`src/rtl/click_decoder.sv`:
```
// click_decoder: groups debounced press events into click sequences.
// A sequence starts on a press, each further press retriggers the silence
// window and bumps the click count (saturating at MAX_CLICKS). The sequence
// closes when WINDOW_TICKS ticks pass without a press, producing a one-cycle
// out_valid strobe carrying the click count.
//
// Optional build macro: CLICK_DECODER_EARLY_EN
//   defined   -> a sequence also closes as soon as the count reaches MAX_CLICKS
//   undefined -> sequences close only after the silence window
//
// Ports:
//   clk_high   in   system clock, rising edge
//   rst        in   synchronous active-high reset
//   tick       in   one-cycle time-base strobe (window unit)
//   in_pulse   in   one-cycle debounced press event
//   out_valid  out  one-cycle strobe: a sequence has closed
//   out_count  out  clicks in the closed sequence, held between strobes
//   busy       out  high while a sequence is being collected
module click_decoder #(
    parameter int unsigned WINDOW_TICKS = 4,
    parameter int unsigned MAX_CLICKS   = 3
) (
    input  logic       clk_high,
    input  logic       rst,
    input  logic       tick,
    input  logic       in_pulse,
    output logic       out_valid,
    output logic [2:0] out_count,
    output logic       busy
);

    localparam int unsigned CW = 3;
    localparam int unsigned TW = 8;
    localparam logic [CW-1:0] MAX_C   = CW'(MAX_CLICKS);
    localparam logic [TW-1:0] WIN     = TW'(WINDOW_TICKS);
    localparam logic [TW-1:0] TIM_MAX = '1;

    typedef enum logic {
        IDLE    = 1'b0,
        COLLECT = 1'b1
    } state_t;

    state_t          state, state_nx;
    logic [CW-1:0]   count, count_nx;
    logic [TW-1:0]   timer, timer_nx;
    logic            out_valid_nx;
    logic [CW-1:0]   out_count_nx;
    logic            busy_nx;
    logic            close_c;

    // State and output registers
    always_ff @(posedge clk_high) begin
        if (rst) begin
            state     <= IDLE;
            count     <= '0;
            timer     <= '0;
            out_valid <= 1'b0;
            out_count <= '0;
            busy      <= 1'b0;
        end else begin
            state     <= state_nx;
            count     <= count_nx;
            timer     <= timer_nx;
            out_valid <= out_valid_nx;
            out_count <= out_count_nx;
            busy      <= busy_nx;
        end
    end

    // Next-state and next-output logic
    always_comb begin
        state_nx     = state;
        count_nx     = count;
        timer_nx     = timer;
        out_valid_nx = 1'b0;
        out_count_nx = out_count;
        close_c      = 1'b0;

        case (state)
            IDLE: begin
                // A lone tick in IDLE is ignored
                if (in_pulse) begin
                    state_nx = COLLECT;
                    count_nx = CW'(1);
                    timer_nx = '0;
                end
            end
            COLLECT: begin
                // A press wins over a coincident tick and retriggers the window
                if (in_pulse) begin
                    count_nx = (count >= MAX_C) ? MAX_C : count + CW'(1);
                    timer_nx = '0;
`ifdef CLICK_DECODER_EARLY_EN
                    if (count_nx == MAX_C) begin
                        close_c = 1'b1;
                    end
`endif
                end else if (tick) begin
                    timer_nx = (timer == TIM_MAX) ? timer : timer + TW'(1);
                    if (timer_nx == WIN) begin
                        close_c = 1'b1;
                    end
                end
            end
            default: begin
                state_nx = IDLE;
            end
        endcase

        if (close_c) begin
            state_nx     = IDLE;
            timer_nx     = '0;
            out_valid_nx = 1'b1;
            out_count_nx = count_nx;
        end

        busy_nx = (state_nx == COLLECT);
    end

endmodule

```
`config.mk`:
```
export PLATFORM = ihp-sg13g2
export DESIGN_NAME = click_decoder
export DESIGN_NICKNAME = d
export VERILOG_FILES = /design/src/rtl/click_decoder.sv
export SDC_FILE = /design/constraint.sdc
export NUM_CORES = 1
export LEC_CHECK = 0
export ABC_AREA = 0
export BUFFER_PORTS_ARGS = -buffer_cell sg13g2_buf_4
export CORE_ASPECT_RATIO = 1.1
export CORE_MARGIN = 24
export CORE_UTILIZATION = 32
export DETAILED_ROUTE_END_ITERATION = 8
export GPL_TIMING_DRIVEN = 1
export PLACE_DENSITY_LB_ADDON = 0.05
export SLEW_MARGIN = 30
export SYNTH_ARGS = -nofsm -noshare
export SYNTH_HDL_FRONTEND = slang
export SYNTH_SLANG_ARGS = --single-unit
```
`constraint.sdc`:
```
create_clock -name clk_high -period 3.1 [get_ports clk_high]
set_clock_uncertainty 0.05 [all_clocks]
set_input_delay 0.155 -clock clk_high [delete_from_list [all_inputs] [get_ports clk_high]]
set_output_delay 0.155 -clock clk_high [all_outputs]
set_load 0.05 [all_outputs]
```
# After elaboration in Yosys (flattened, before gate mapping)
# Index checks and enable logic that the tools add are counted.
# word_totals
in_bits	4
output_inout_bits	5
word_cells	31
regBits	16
# op_classes
n_eq_ne	4
n_reduce_logical	2
magnitude_cmp	1
add_sub_neg	2
bitwise	1
mux	16
# op_table
cell	n
$mux W8	4
$pmux W8 S2	1
$mux W3	3
$add A8 B1 Y8 const B	1
$eq A8 B3 Y1 const B	1
$eq A8 B8 Y1 const B	1
$mux W1	7
$pmux W3 S2	1
$add A3 B1 Y3 const B	1
$ge A3 B2 Y1 const B	1
$ne A3 B3 Y1 const B	1
$ne A2 B2 Y1 const B	1
$reduce_and A2 Y1	1
$reduce_or A2 Y1	1
$not A1 Y1	1

# Logic depth before layout (Yosys ltp)
# Gate-level depths: netlist of run 1.
# depth
ltp_word	8
ltp_mapped	5
mapped_depth_nobuf	4

# Worst setup path after synthesis of run 1
# OpenSTA, ideal clock, no wires.
# synth_timing
path_type	reg2reg
from	register state
to	register out_count[0]
n_path_buf	0
setup_time_ns	0.118
period_less_slack_ns	1.169
path_slack_ns	1.931
required_time_ns	2.932
arrival_time_ns	1.001
stages_incl_launch_ff	5
path_cell_list	dfrbpq_1 and4_1 nand4_1 a21o_2 mux2_1
# synth_between
elab_chain_len	2
word_cells_on_any_way	3
classes_between	2 x mux; 1 x bitwise
# synth_lines
element	line	text
start: declaration	43	state_t state, state_nx;
start signal: assignment	61	state <= state_nx;
$not A1 Y1	--	
$pmux W3 S2	79	case (state)
end signal: assignment	65	out_count <= out_count_nx;
end: declaration	28	output logic [2:0] out_count,
# Parallel ways exist; a longest one is shown, timed or not.
# A chain may end at the register's enable or synchronous reset.

# Worst setup path after layout of run 1
# layout_timing
from	register timer[5]
to	register timer[1]
# layout_between
elab_chain_len	8
word_cells_on_any_way	12
classes_between	1 x add/sub; 2 x eq/ne; 8 x mux; 1 x reduce/logical
# layout_lines
element	line	text
start: declaration	45	logic [TW-1:0] timer, timer_nx;
start signal: assignment	63	timer <= timer_nx;
$add A8 B1 Y8 / $eq A8 B8 Y1 (equally long branches)	99	timer_nx = (timer == TIM_MAX) ? timer : timer + TW'(1);
$mux W8 *	99	
$eq A8 B3 Y1	100	if (timer_nx == WIN) begin
$mux W1	100	
$mux W1	98	end else if (tick) begin
$mux W1	90	if (in_pulse) begin
$mux W1	79	
$reduce_or A2 Y1 (no source line)	--	
# Every way passes the cells marked *; elsewhere a longest branch is shown, timed or not. The select of a mux whose other input is x is not followed.

==> impl_metrics.tcl, run 1 <==
set metrics [dict create \
    io_buffers 8 \
    ys_ff_latch 16 \
    combPwrFrac 0.040 \
    areaGrowthSynthToFinish_pct 18.5 \
    cp.required_ns 3.10 \
    cpLargestDelayFamily "compound AO/OA/AOI/OAI gates" \
    cts_buffer_depth 2 \
    wl_per_cell_um 20.6 \
    clock_latency_ns 0.19 \
    utilization 0.395 \
    hold_path_startpoint "in_pulse" \
    dp_hpwl_mm 1.80 \
    cts_buffers 5 \
    vias_per_cell 5.57 \
    maxCapViolCount 0 \
    antenna_cells 0 \
    worstSetupStartpoint "timer[5]$_SDFFE_PP0P_" \
    switching_share 0.154 \
    setup_viol 0 \
    antenna_found_initial 0 \
    drv_fanout 0 \
    yosysTopAreaCellShare 0.537 \
    setup.worst_path.start_class "register" \
    vdd_ir_drop_max_mv 1.05 \
    power_w 0.000376 \
    die-area_um2 13400 \
    htreeDepth 2 \
    cp_slowest_stage_delay_ns 0.26 \
    cts.repair.resized 0 \
    rsz0062_at_grt "no" \
    die_y_um 119 \
    drt_pre_antenna_iters 3 \
    postCtsHoldBufs 0 \
    period_needed_ns 1.16 \
    muxShareOfSynthArea 0.0498 \
    crit_path_max_fanout 7 \
    final_hold_viol_count 0 \
    maxSlewViolCount 0 \
    period_share 0.375 \
    synth_warnings 1 \
    cts.sinks 16 \
    ys_top_cells_by_area "dfrbpq_1 (54%), mux2_1 (5.0%), nor3_1 (5.0%)" \
    cts_tree "built" \
    ioPinCount 9 \
    cp_slowest_cell "dfrbpq_1" \
    dp.cells 108 \
    arrival_ns 1.16 \
    p_leak_nw 167 \
    power_density_nw_per_um2 217 \
    holdPathStages 2 \
    synth_comb_area_leader "simple AND/OR/NAND/NOR gates" \
    core_area_um2 4380 \
    layout_common_cells "dfrbpq_1 (16), tiehi (16), nor2_1 (9)" \
    ys_types 22 \
    synthXorXnorAreaFrac 0 \
    rows 18 \
    synth_compound_area_frac 0.0995 \
    synth_cells 85 \
    p_int_w 0.000318 \
    grt_pass1_vias 611 \
    synth-simple-area-share 0.277 \
    outcome "finished clean" \
    yosysSeqAreaShare 0.537 \
    worstSetupPathType "reg2reg" \
    cp.buffers_inverters 0 \
    layout.cells.non_filler 113 \
    reg2reg_from "timer[5]$_SDFFE_PP0P_" \
    slew_headroom 0.884 \
    p_switching_w 0.0000580 \
    max_freq_mhz 860 \
    regToRegSetupSlack_ns 1.94 \
    p_clk_frac 0.210 \
    drive_above_1_share 0.142 \
    nWellTaps 0 \
    path_cells "nand3_1, o21ai_1, a22oi_1, nor3_1" \
    drt-total-wl_mm 2.33 \
    layout.nets 119 \
    grt_pass1_wl_mm 3.68 \
    critPathCapture "timer[1]$_SDFFE_PP0P_" \
    cp-end-kind "register" \
    postCtsSetupBuffers 0 \
    cp.depth 4 \
    worstMarginPinSlew_ns 0.290 \
    num_vias 629 \
    grtUsageTotal 0.0270 \
    ant_nets 0 \
    clkTransAtPathRegs_ns 0.05 \
    grt_max_degree 8 \
    dp_worst_setup_slack_ns 1.95 \
    avgSynthCellArea_um2 17.2 \
    power_frac_seq 0.751 \
    hp-class "in2reg" \
    drt-initial-drc-count 21 \
    synth_largest_area_cell "dfrbpq_1" \
    reg2reg_depth 4 \
    synth_area_um2 1460 \
    num-fill-cells 291 \
    fin_ws_ns 1.94 \
    root_buffer "buf_2" \
    rr_endpoint "timer[1]$_SDFFE_PP0P_" \
    setup_tns_ns 0 \
    place_congestion 0.457 \
    initial_core_util 0.333 \
    die_w_um 112 \
    drc 0 \
    overflow 0 \
]
## Yosys cell counts
master and count:
dfrbpq_1 16, nor2_1 9, nor3_1 8, inv_1 7, a21oi_1 6, nor2b_1 5, and4_1 4, mux2_1 4
nand3_1 4, o21ai_1 4, nand2_1 3, a221oi_1 2, and2_1 2, nand4_1 2, or2_1 2, a21o_2 1
a22oi_1 1, buf_1 1, nand2b_1 1, nor3_2 1, nor4_2 1, tiehi 1
## cells by family (layout without fill, tap and decap cells)
group	count (synthesis)	after routing
other cells	1	16
compound gates	14	14
mux	4	4
simple gates	42	42
flops	16	16
buf+inv	8	21
## cell type report
cell class              count  area, um2  area share
flip-flops and latches     16        784       0.453
multi-input cells          60        622       0.360
repair buffers              9        123      0.0714
tie cells                  16        116      0.0672
clock buffers               5       45.4      0.0262
inverters                   7       38.1      0.0220
## sequential cells by signal, summed over array words and instances, names as in the netlist
register / flops
timer: 8
state: 1
count: 3
out_valid: 1
out_count: 3
## metal layers
| layer | vias to the layer above | routed length (um) | share of wire | track usage |
|---|---|---|---|---|
| Metal3 | 6 | 904 | 0.39 | 0.0402 |
| Metal1 | 353 | - | - | - |
| Metal4 | 0 | 37 | 0.016 | 0 |
| Metal2 | 270 | 1390 | 0.60 | 0.0714 |
| Metal5 | - | 0 | 0 | 0 |
## worst register-to-register path, stage by stage, from the launching register on
cell,delay (ns)
dfrbpq_1,0.26
nand3_1,0.19
o21ai_1,0.16
a22oi_1,0.22
nor3_1,0.16
## worst min-delay path by stage
stage	end	slack [ns]
global route	count[1]$_SDFF_PP0_	0.12
finish	count[1]$_SDFF_PP0_	0.13
floorplan	count[1]$_SDFF_PP0_	0.21
global placement	count[2]$_SDFF_PP0_	0.25
detailed placement	count[2]$_SDFF_PP0_	0.25
CTS	count[1]$_SDFF_PP0_	0.12
## through the flow
| step | cell area (um2) | hold slack (ns) |
|---|---|---|
| 3_3_place_gp | 1680 | 0.249 |
| 2_1_floorplan | 1570 | 0.210 |
| 5_1_grt | 1730 | 0.119 |
| 6_report | 1730 | 0.125 |
| 3_5_place_dp | 1680 | 0.250 |
| 4_1_cts | 1730 | 0.125 |
## power groups by stage
| stage | logic, W | clock network (W) | registers, W |
|---|---|---|---|
| 2_1_floorplan | 0.00000780 | 0 | 0.000288 |
| 3_3_place_gp | 0.0000147 | 0 | 0.000286 |
| 3_5_place_dp | 0.0000148 | 0 | 0.000286 |
| 4_1_cts | 0.0000148 | 0.0000829 | 0.000282 |
| 5_1_grt | 0.0000167 | 0.0000917 | 0.000282 |
| 6_report | 0.0000149 | 0.0000788 | 0.000282 |
(Power assumes the default switching activity.)
==> inputs of run 2 (changes only) <==
Clock period 3.1 ns to 1.2 ns, I/O delays scaled along.
==> run 2 against run 1 <==
Compared with the run above:
- critical path depth grew 3
- power grew to 2.6 times the previous value
- core utilization grew 1.2 points
- non-clock buffer count grew 5
==> impl_metrics.tcl, run 2 (synthesized netlist as in run 1, its figures left out) <==
set metrics [dict create \
    outcome "finished clean" \
    grtUsageTotal 0.0305 \
    cp-end-kind "register" \
    max_flop_register "timer" \
    cts.sinks 16 \
    route.metal4.wl_um 16 \
    crit_path_max_fanout 7 \
    utilization 0.407 \
    overflow 0 \
    power_density_nw_per_um2 545 \
    slew_headroom 0.933 \
    vias_per_cell 5.42 \
    drv_fanout 0 \
    worstMarginPinSlew_ns 0.169 \
    postCtsSetupBuffers 0 \
    num_vias 640 \
    final_area_um2 1780 \
    worstSetupPathType "in2reg" \
    drt-initial-drc-count 28 \
    p_clk_frac 0.204 \
    nWellTaps 0 \
    drc 0 \
    grt_pass1_wl_mm 4.19 \
    rows 18 \
    p_int_w 0.000825 \
    dp_hpwl_mm 1.99 \
    cp.required_ns 1.20 \
    wl_per_cell_um 20.9 \
    power_frac_seq 0.752 \
    largest_reg_flops 8 \
    setup_viol 0 \
    initial_core_util 0.333 \
    cp_slowest_stage_delay_ns 0.36 \
    hold_path_startpoint "in_pulse" \
    cts_buffer_depth 2 \
    rr_endpoint "timer[5]$_SDFFE_PP0P_" \
    vdd_ir_drop_max_mv 4.84 \
    clkTransAtPathRegs_ns 0.05 \
    reg2reg_from "state$_SDFF_PP0_" \
    combPwrFrac 0.045 \
    hold_end "count[1]$_SDFF_PP0_" \
    core_area_um2 4380 \
    cp_slowest_cell "dlygate4sd3_1" \
    reg2reg_depth 5 \
    antenna_found_initial 0 \
    reg_top3 "timer: 8 flops, count: 3 flops, out_count: 3 flops" \
    max_freq_mhz 928 \
    regToRegSetupSlack_ns 0.13 \
    layout.nets 124 \
    holdPathStages 2 \
    arrival_ns 1.07 \
    maxCapViolCount 0 \
    ioPinCount 9 \
    maxSlewViolCount 0 \
    switching_share 0.150 \
    placed_cell_area_um2 1710 \
    htreeDepth 2 \
    wl_metal2_mm 1.44 \
    p_leak_nw 168 \
    clock_latency_ns 0.19 \
    antenna_cells 0 \
    root_buffer "buf_2" \
    io_buffers 8 \
    period_share 0.898 \
    die_w_um 112 \
    path_cells "dlygate4sd3_1, buf_4, buf_1, nor2_1, a22oi_1, buf_2, nor3_1" \
    mostFrequentLayoutCell "tiehi" \
    areaGrowthSynthToFinish_pct 22.1 \
    route.metal3.wl_mm 1.02 \
    die-area_um2 13400 \
    final_hold_viol_count 0 \
    ant_nets 0 \
    drt_pre_antenna_iters 4 \
    hp-class "in2reg" \
    setup_tns_ns 0 \
    place_congestion 0.457 \
    p_switching_w 0.000145 \
    cts_buffers 5 \
    cts_tree "built" \
    setup.worst_path.start_class "input pin" \
    period_needed_ns 1.08 \
    grt_max_degree 8 \
    grt_pass1_vias 664 \
    die_y_um 119 \
    drt-total-wl_mm 2.47 \
    rsz0062_at_grt "no" \
    layout_common_cells "tiehi (16), dfrbpq_1 (15), nor2_1 (9)" \
    drive_above_1_share 0.161 \
]
==> run 2: changes by cell type in the layout (fill, tap and decap cells not counted), sizes merged <==
cell         before  now
dlygate4sd3       0    1
buf              14   18
==> run 2: critical path: cells and delay by family <==
kind,cells,cell delay [ns]
simple gates,2,0.24
compound gates,1,0.09
buf+inv,4,0.69
==> run 2: final cells by class <==
class / instances / area [um2]
flip-flops and latches: 16 / 786
tie cells: 16 / 116
inverters: 7 / 38.1
clock buffers: 5 / 45.4
fillers: 279 / 2590
multi-input cells: 60 / 626
repair buffers: 14 / 171
==> run 2: what timing repair did <==
action                     CTS  global route
hold buffers                 1             0
resized for setup            0             2
setup endpoints to repair    0             1
hold endpoints to repair     1             0
==> run 2: per-layer routing <==
layer   vias up  share of wire  GRT usage
Metal1      366              -          -
Metal2      271           0.58     0.0792
Metal3        3           0.41     0.0465
Metal4        0         0.0065          0
Metal5        -              0          0
==> run 2: worst max-delay path by stage <==
stage | from | to | slack (ns)
2_1_floorplan | state$_SDFF_PP0_ | out_count[0]$_SDFFE_PP0P_ | 0.03
3_3_place_gp | timer[2]$_SDFFE_PP0P_ | timer[1]$_SDFFE_PP0P_ | 0.10
3_5_place_dp | state$_SDFF_PP0_ | timer[5]$_SDFFE_PP0P_ | 0.13
4_1_cts | rst | timer[1]$_SDFFE_PP0P_ | 0.10
5_1_grt | timer[6]$_SDFFE_PP0P_ | timer[1]$_SDFFE_PP0P_ | 0.008
6_report | rst | timer[1]$_SDFFE_PP0P_ | 0.12
==> run 2: power groups by stage <==
stage	Combinational, W	Sequential (W)	Clock (W)
after floorplan	0.0000201	0.000743	0
after global placement	0.0000418	0.000739	0
after detailed placement	0.0000413	0.000740	0
after CTS	0.0000435	0.000728	0.000213
after global routing	0.0000493	0.000727	0.000240
final	0.0000434	0.000729	0.000198
==> run 2: per-stage QoR <==
| stage | cells | setup WS (ns) | hold slack (ns) | power, W |
|---|---|---|---|---|
| 3_3_place_gp | 112 | 0.102 | 0.169 | 0.000781 |
| 5_1_grt | 118 | 0.00783 | 0.00992 | 0.00102 |
| 3_5_place_dp | 112 | 0.131 | 0.165 | 0.000781 |
| 4_1_cts | 118 | 0.101 | 0.0149 | 0.000985 |
| 2_1_floorplan | 100 | 0.0311 | 0.115 | 0.000763 |
| 6_report | 118 | 0.123 | 0.0220 | 0.000970 |
==> inputs of run 3 (changes only) <==
Settings changed: CORE_AREA set to 24 24 87 90, CORE_ASPECT_RATIO 1.1 to unset, CORE_MARGIN 24 to unset, CORE_UTILIZATION 32 to unset, DIE_AREA set to 0 0 111 114, SKIP_CTS_REPAIR_TIMING set to 1.
==> run 3 against run 2 <==
Compared with the run above:
- flip-flop and latch count is the same
- combinational power down 3%
- sequential share of layout area up 0.44 points
- clock-buffer cell count did not move
- clock power up 2%
- core utilization is 5.6 points higher
- die area shrank 5.2%
- critical path depth decreased by 3
- global-route usage shrank 0.074 points
- final cell count is 0.85% lower
- first-iteration DRC count increased by 11%
==> impl_metrics.tcl, run 3 (synthesized netlist as in run 1, its figures left out) <==
set metrics [dict create \
    multi_input_area_um2 622 \
    ioPinCount 9 \
    grtUsageTotal 0.0297 \
    drt-initial-drc-count 31 \
    drv_fanout 0 \
    slew_headroom 0.933 \
    path_cells "and4_1, nand4_1, a21o_2, mux2_1" \
    num-fill-cells 237 \
    place_congestion 0.458 \
    final_hold_viol_count 0 \
    die_w_um 111 \
    dp_hpwl_mm 1.87 \
    p_leak_nw 133 \
    initial_core_util 0.384 \
    fin_ws_ns 0.108 \
    io_buffers 8 \
    hold_path_startpoint "in_pulse" \
    die-area_um2 12700 \
    worstSetupStartpoint "timer[1]$_SDFFE_PP0P_" \
    max_flop_register "timer" \
    seq_area_um2 784 \
    p_clk_frac 0.208 \
    die_y_um 114 \
    layout.nets 123 \
    period_share 0.910 \
    nWellTaps 0 \
    clkTransAtPathRegs_ns 0.05 \
    reg_top3 "timer: 8 flops, count: 3 flops, out_count: 3 flops" \
    cp-end-kind "register" \
    grt_pass1_vias 652 \
    setup_tns_ns 0 \
    largest_reg_flops 8 \
    cts_buffers 5 \
    rsz0062_at_grt "no" \
    hp-class "in2reg" \
    cp_slowest_cell "dfrbpq_1" \
    overflow 0 \
    power_density_nw_per_um2 552 \
    reg2reg_from "timer[1]$_SDFFE_PP0P_" \
    maxCapViolCount 0 \
    vias_per_cell 5.53 \
    grt_pass1_wl_mm 3.90 \
    dp_worst_setup_slack_ns 0.133 \
    drc 0 \
    combPwrFrac 0.043 \
    power_frac_seq 0.749 \
    worstSetupPathType "reg2reg" \
    cp_slowest_stage_delay_ns 0.23 \
    period_needed_ns 1.09 \
    num_vias 647 \
    drive_above_1_share 0.145 \
    clock_latency_ns 0.18 \
    htreeDepth 2 \
    layout_common_cells "dfrbpq_1 (16), tiehi (16), nor2_1 (9)" \
    rows 16 \
    p_switching_w 0.000149 \
    maxSlewViolCount 0 \
    cts.sinks 16 \
    cp.required_ns 1.21 \
    setup.worst_path.start_class "register" \
    cts_tree "built" \
    arrival_ns 1.11 \
    antenna_found_initial 0 \
    crit_path_max_fanout 5 \
    areaGrowthSynthToFinish_pct 20.6 \
    utilization 0.463 \
    switching_share 0.153 \
    vdd_ir_drop_max_mv 2.61 \
    root_buffer "buf_2" \
    p_int_w 0.000822 \
    worstMarginPinSlew_ns 0.168 \
    setup_viol 0 \
    max_freq_mhz 915 \
    ant_nets 0 \
    wl_per_cell_um 20.4 \
    grt_max_degree 8 \
    drt-total-wl_mm 2.38 \
    core_area_um2 3800 \
    cts_buffer_depth 2 \
    drt_pre_antenna_iters 4 \
    antenna_cells 0 \
    outcome "finished clean" \
]
==> run 3: path summary, 6_finish.rpt <==
kind                                                  end  slack [ns]  depth (start not counted)
worst max-delay path            out_count[1]$_SDFFE_PP0P_        0.11                          4
worst min-delay path                  count[1]$_SDFF_PP0_        0.04                          2
worst max register to register  out_count[1]$_SDFFE_PP0P_        0.11                          4
worst min register to register        count[2]$_SDFF_PP0_        0.27                          1
==> run 3: stage by stage <==
step / hold slack, ns / power (W) / instance area (um2) / std cells
after floorplan: 0.115 / 0.000763 / 1570 / 100
after global placement: 0.225 / 0.000780 / 1710 / 112
after detailed placement: 0.224 / 0.000781 / 1710 / 112
after CTS: 0.0335 / 0.000978 / 1760 / 117
after global routing: 0.0293 / 0.00101 / 1760 / 117
final: 0.0372 / 0.000972 / 1760 / 117
==> run 3: final cells by class <==
type | count | area share
clock buffers | 5 | 0.0258
inverters | 7 | 0.0216
multi-input cells | 60 | 0.354
flip-flops and latches | 16 | 0.445
tie cells | 16 | 0.0660
repair buffers | 13 | 0.0876
==> run 3: per-layer routing <==
layer   track usage  wire length (um)
Metal2       0.0783              1340
Metal3       0.0452              1020
Metal4            0                22
Metal5            0                 0
==> run 3: power groups by stage <==
| stage | Clock (W) | Sequential [W] | Combinational, W |
|---|---|---|---|
| after global placement | 0 | 0.000739 | 0.0000416 |
| after detailed placement | 0 | 0.000739 | 0.0000419 |
| after floorplan | 0 | 0.000743 | 0.0000201 |
| after global routing | 0.000235 | 0.000727 | 0.0000482 |
| after CTS | 0.000209 | 0.000728 | 0.0000422 |
| final | 0.000202 | 0.000728 | 0.0000420 |
==> run 3: worst max-delay path, delay by kind of cell, from the launching register on <==
family,cells,cell delay [ns]
muxes,1,0.15
AOI/OAI and AO/OA,1,0.21
DFF,1,0.23
and+or+nand+nor,2,0.33
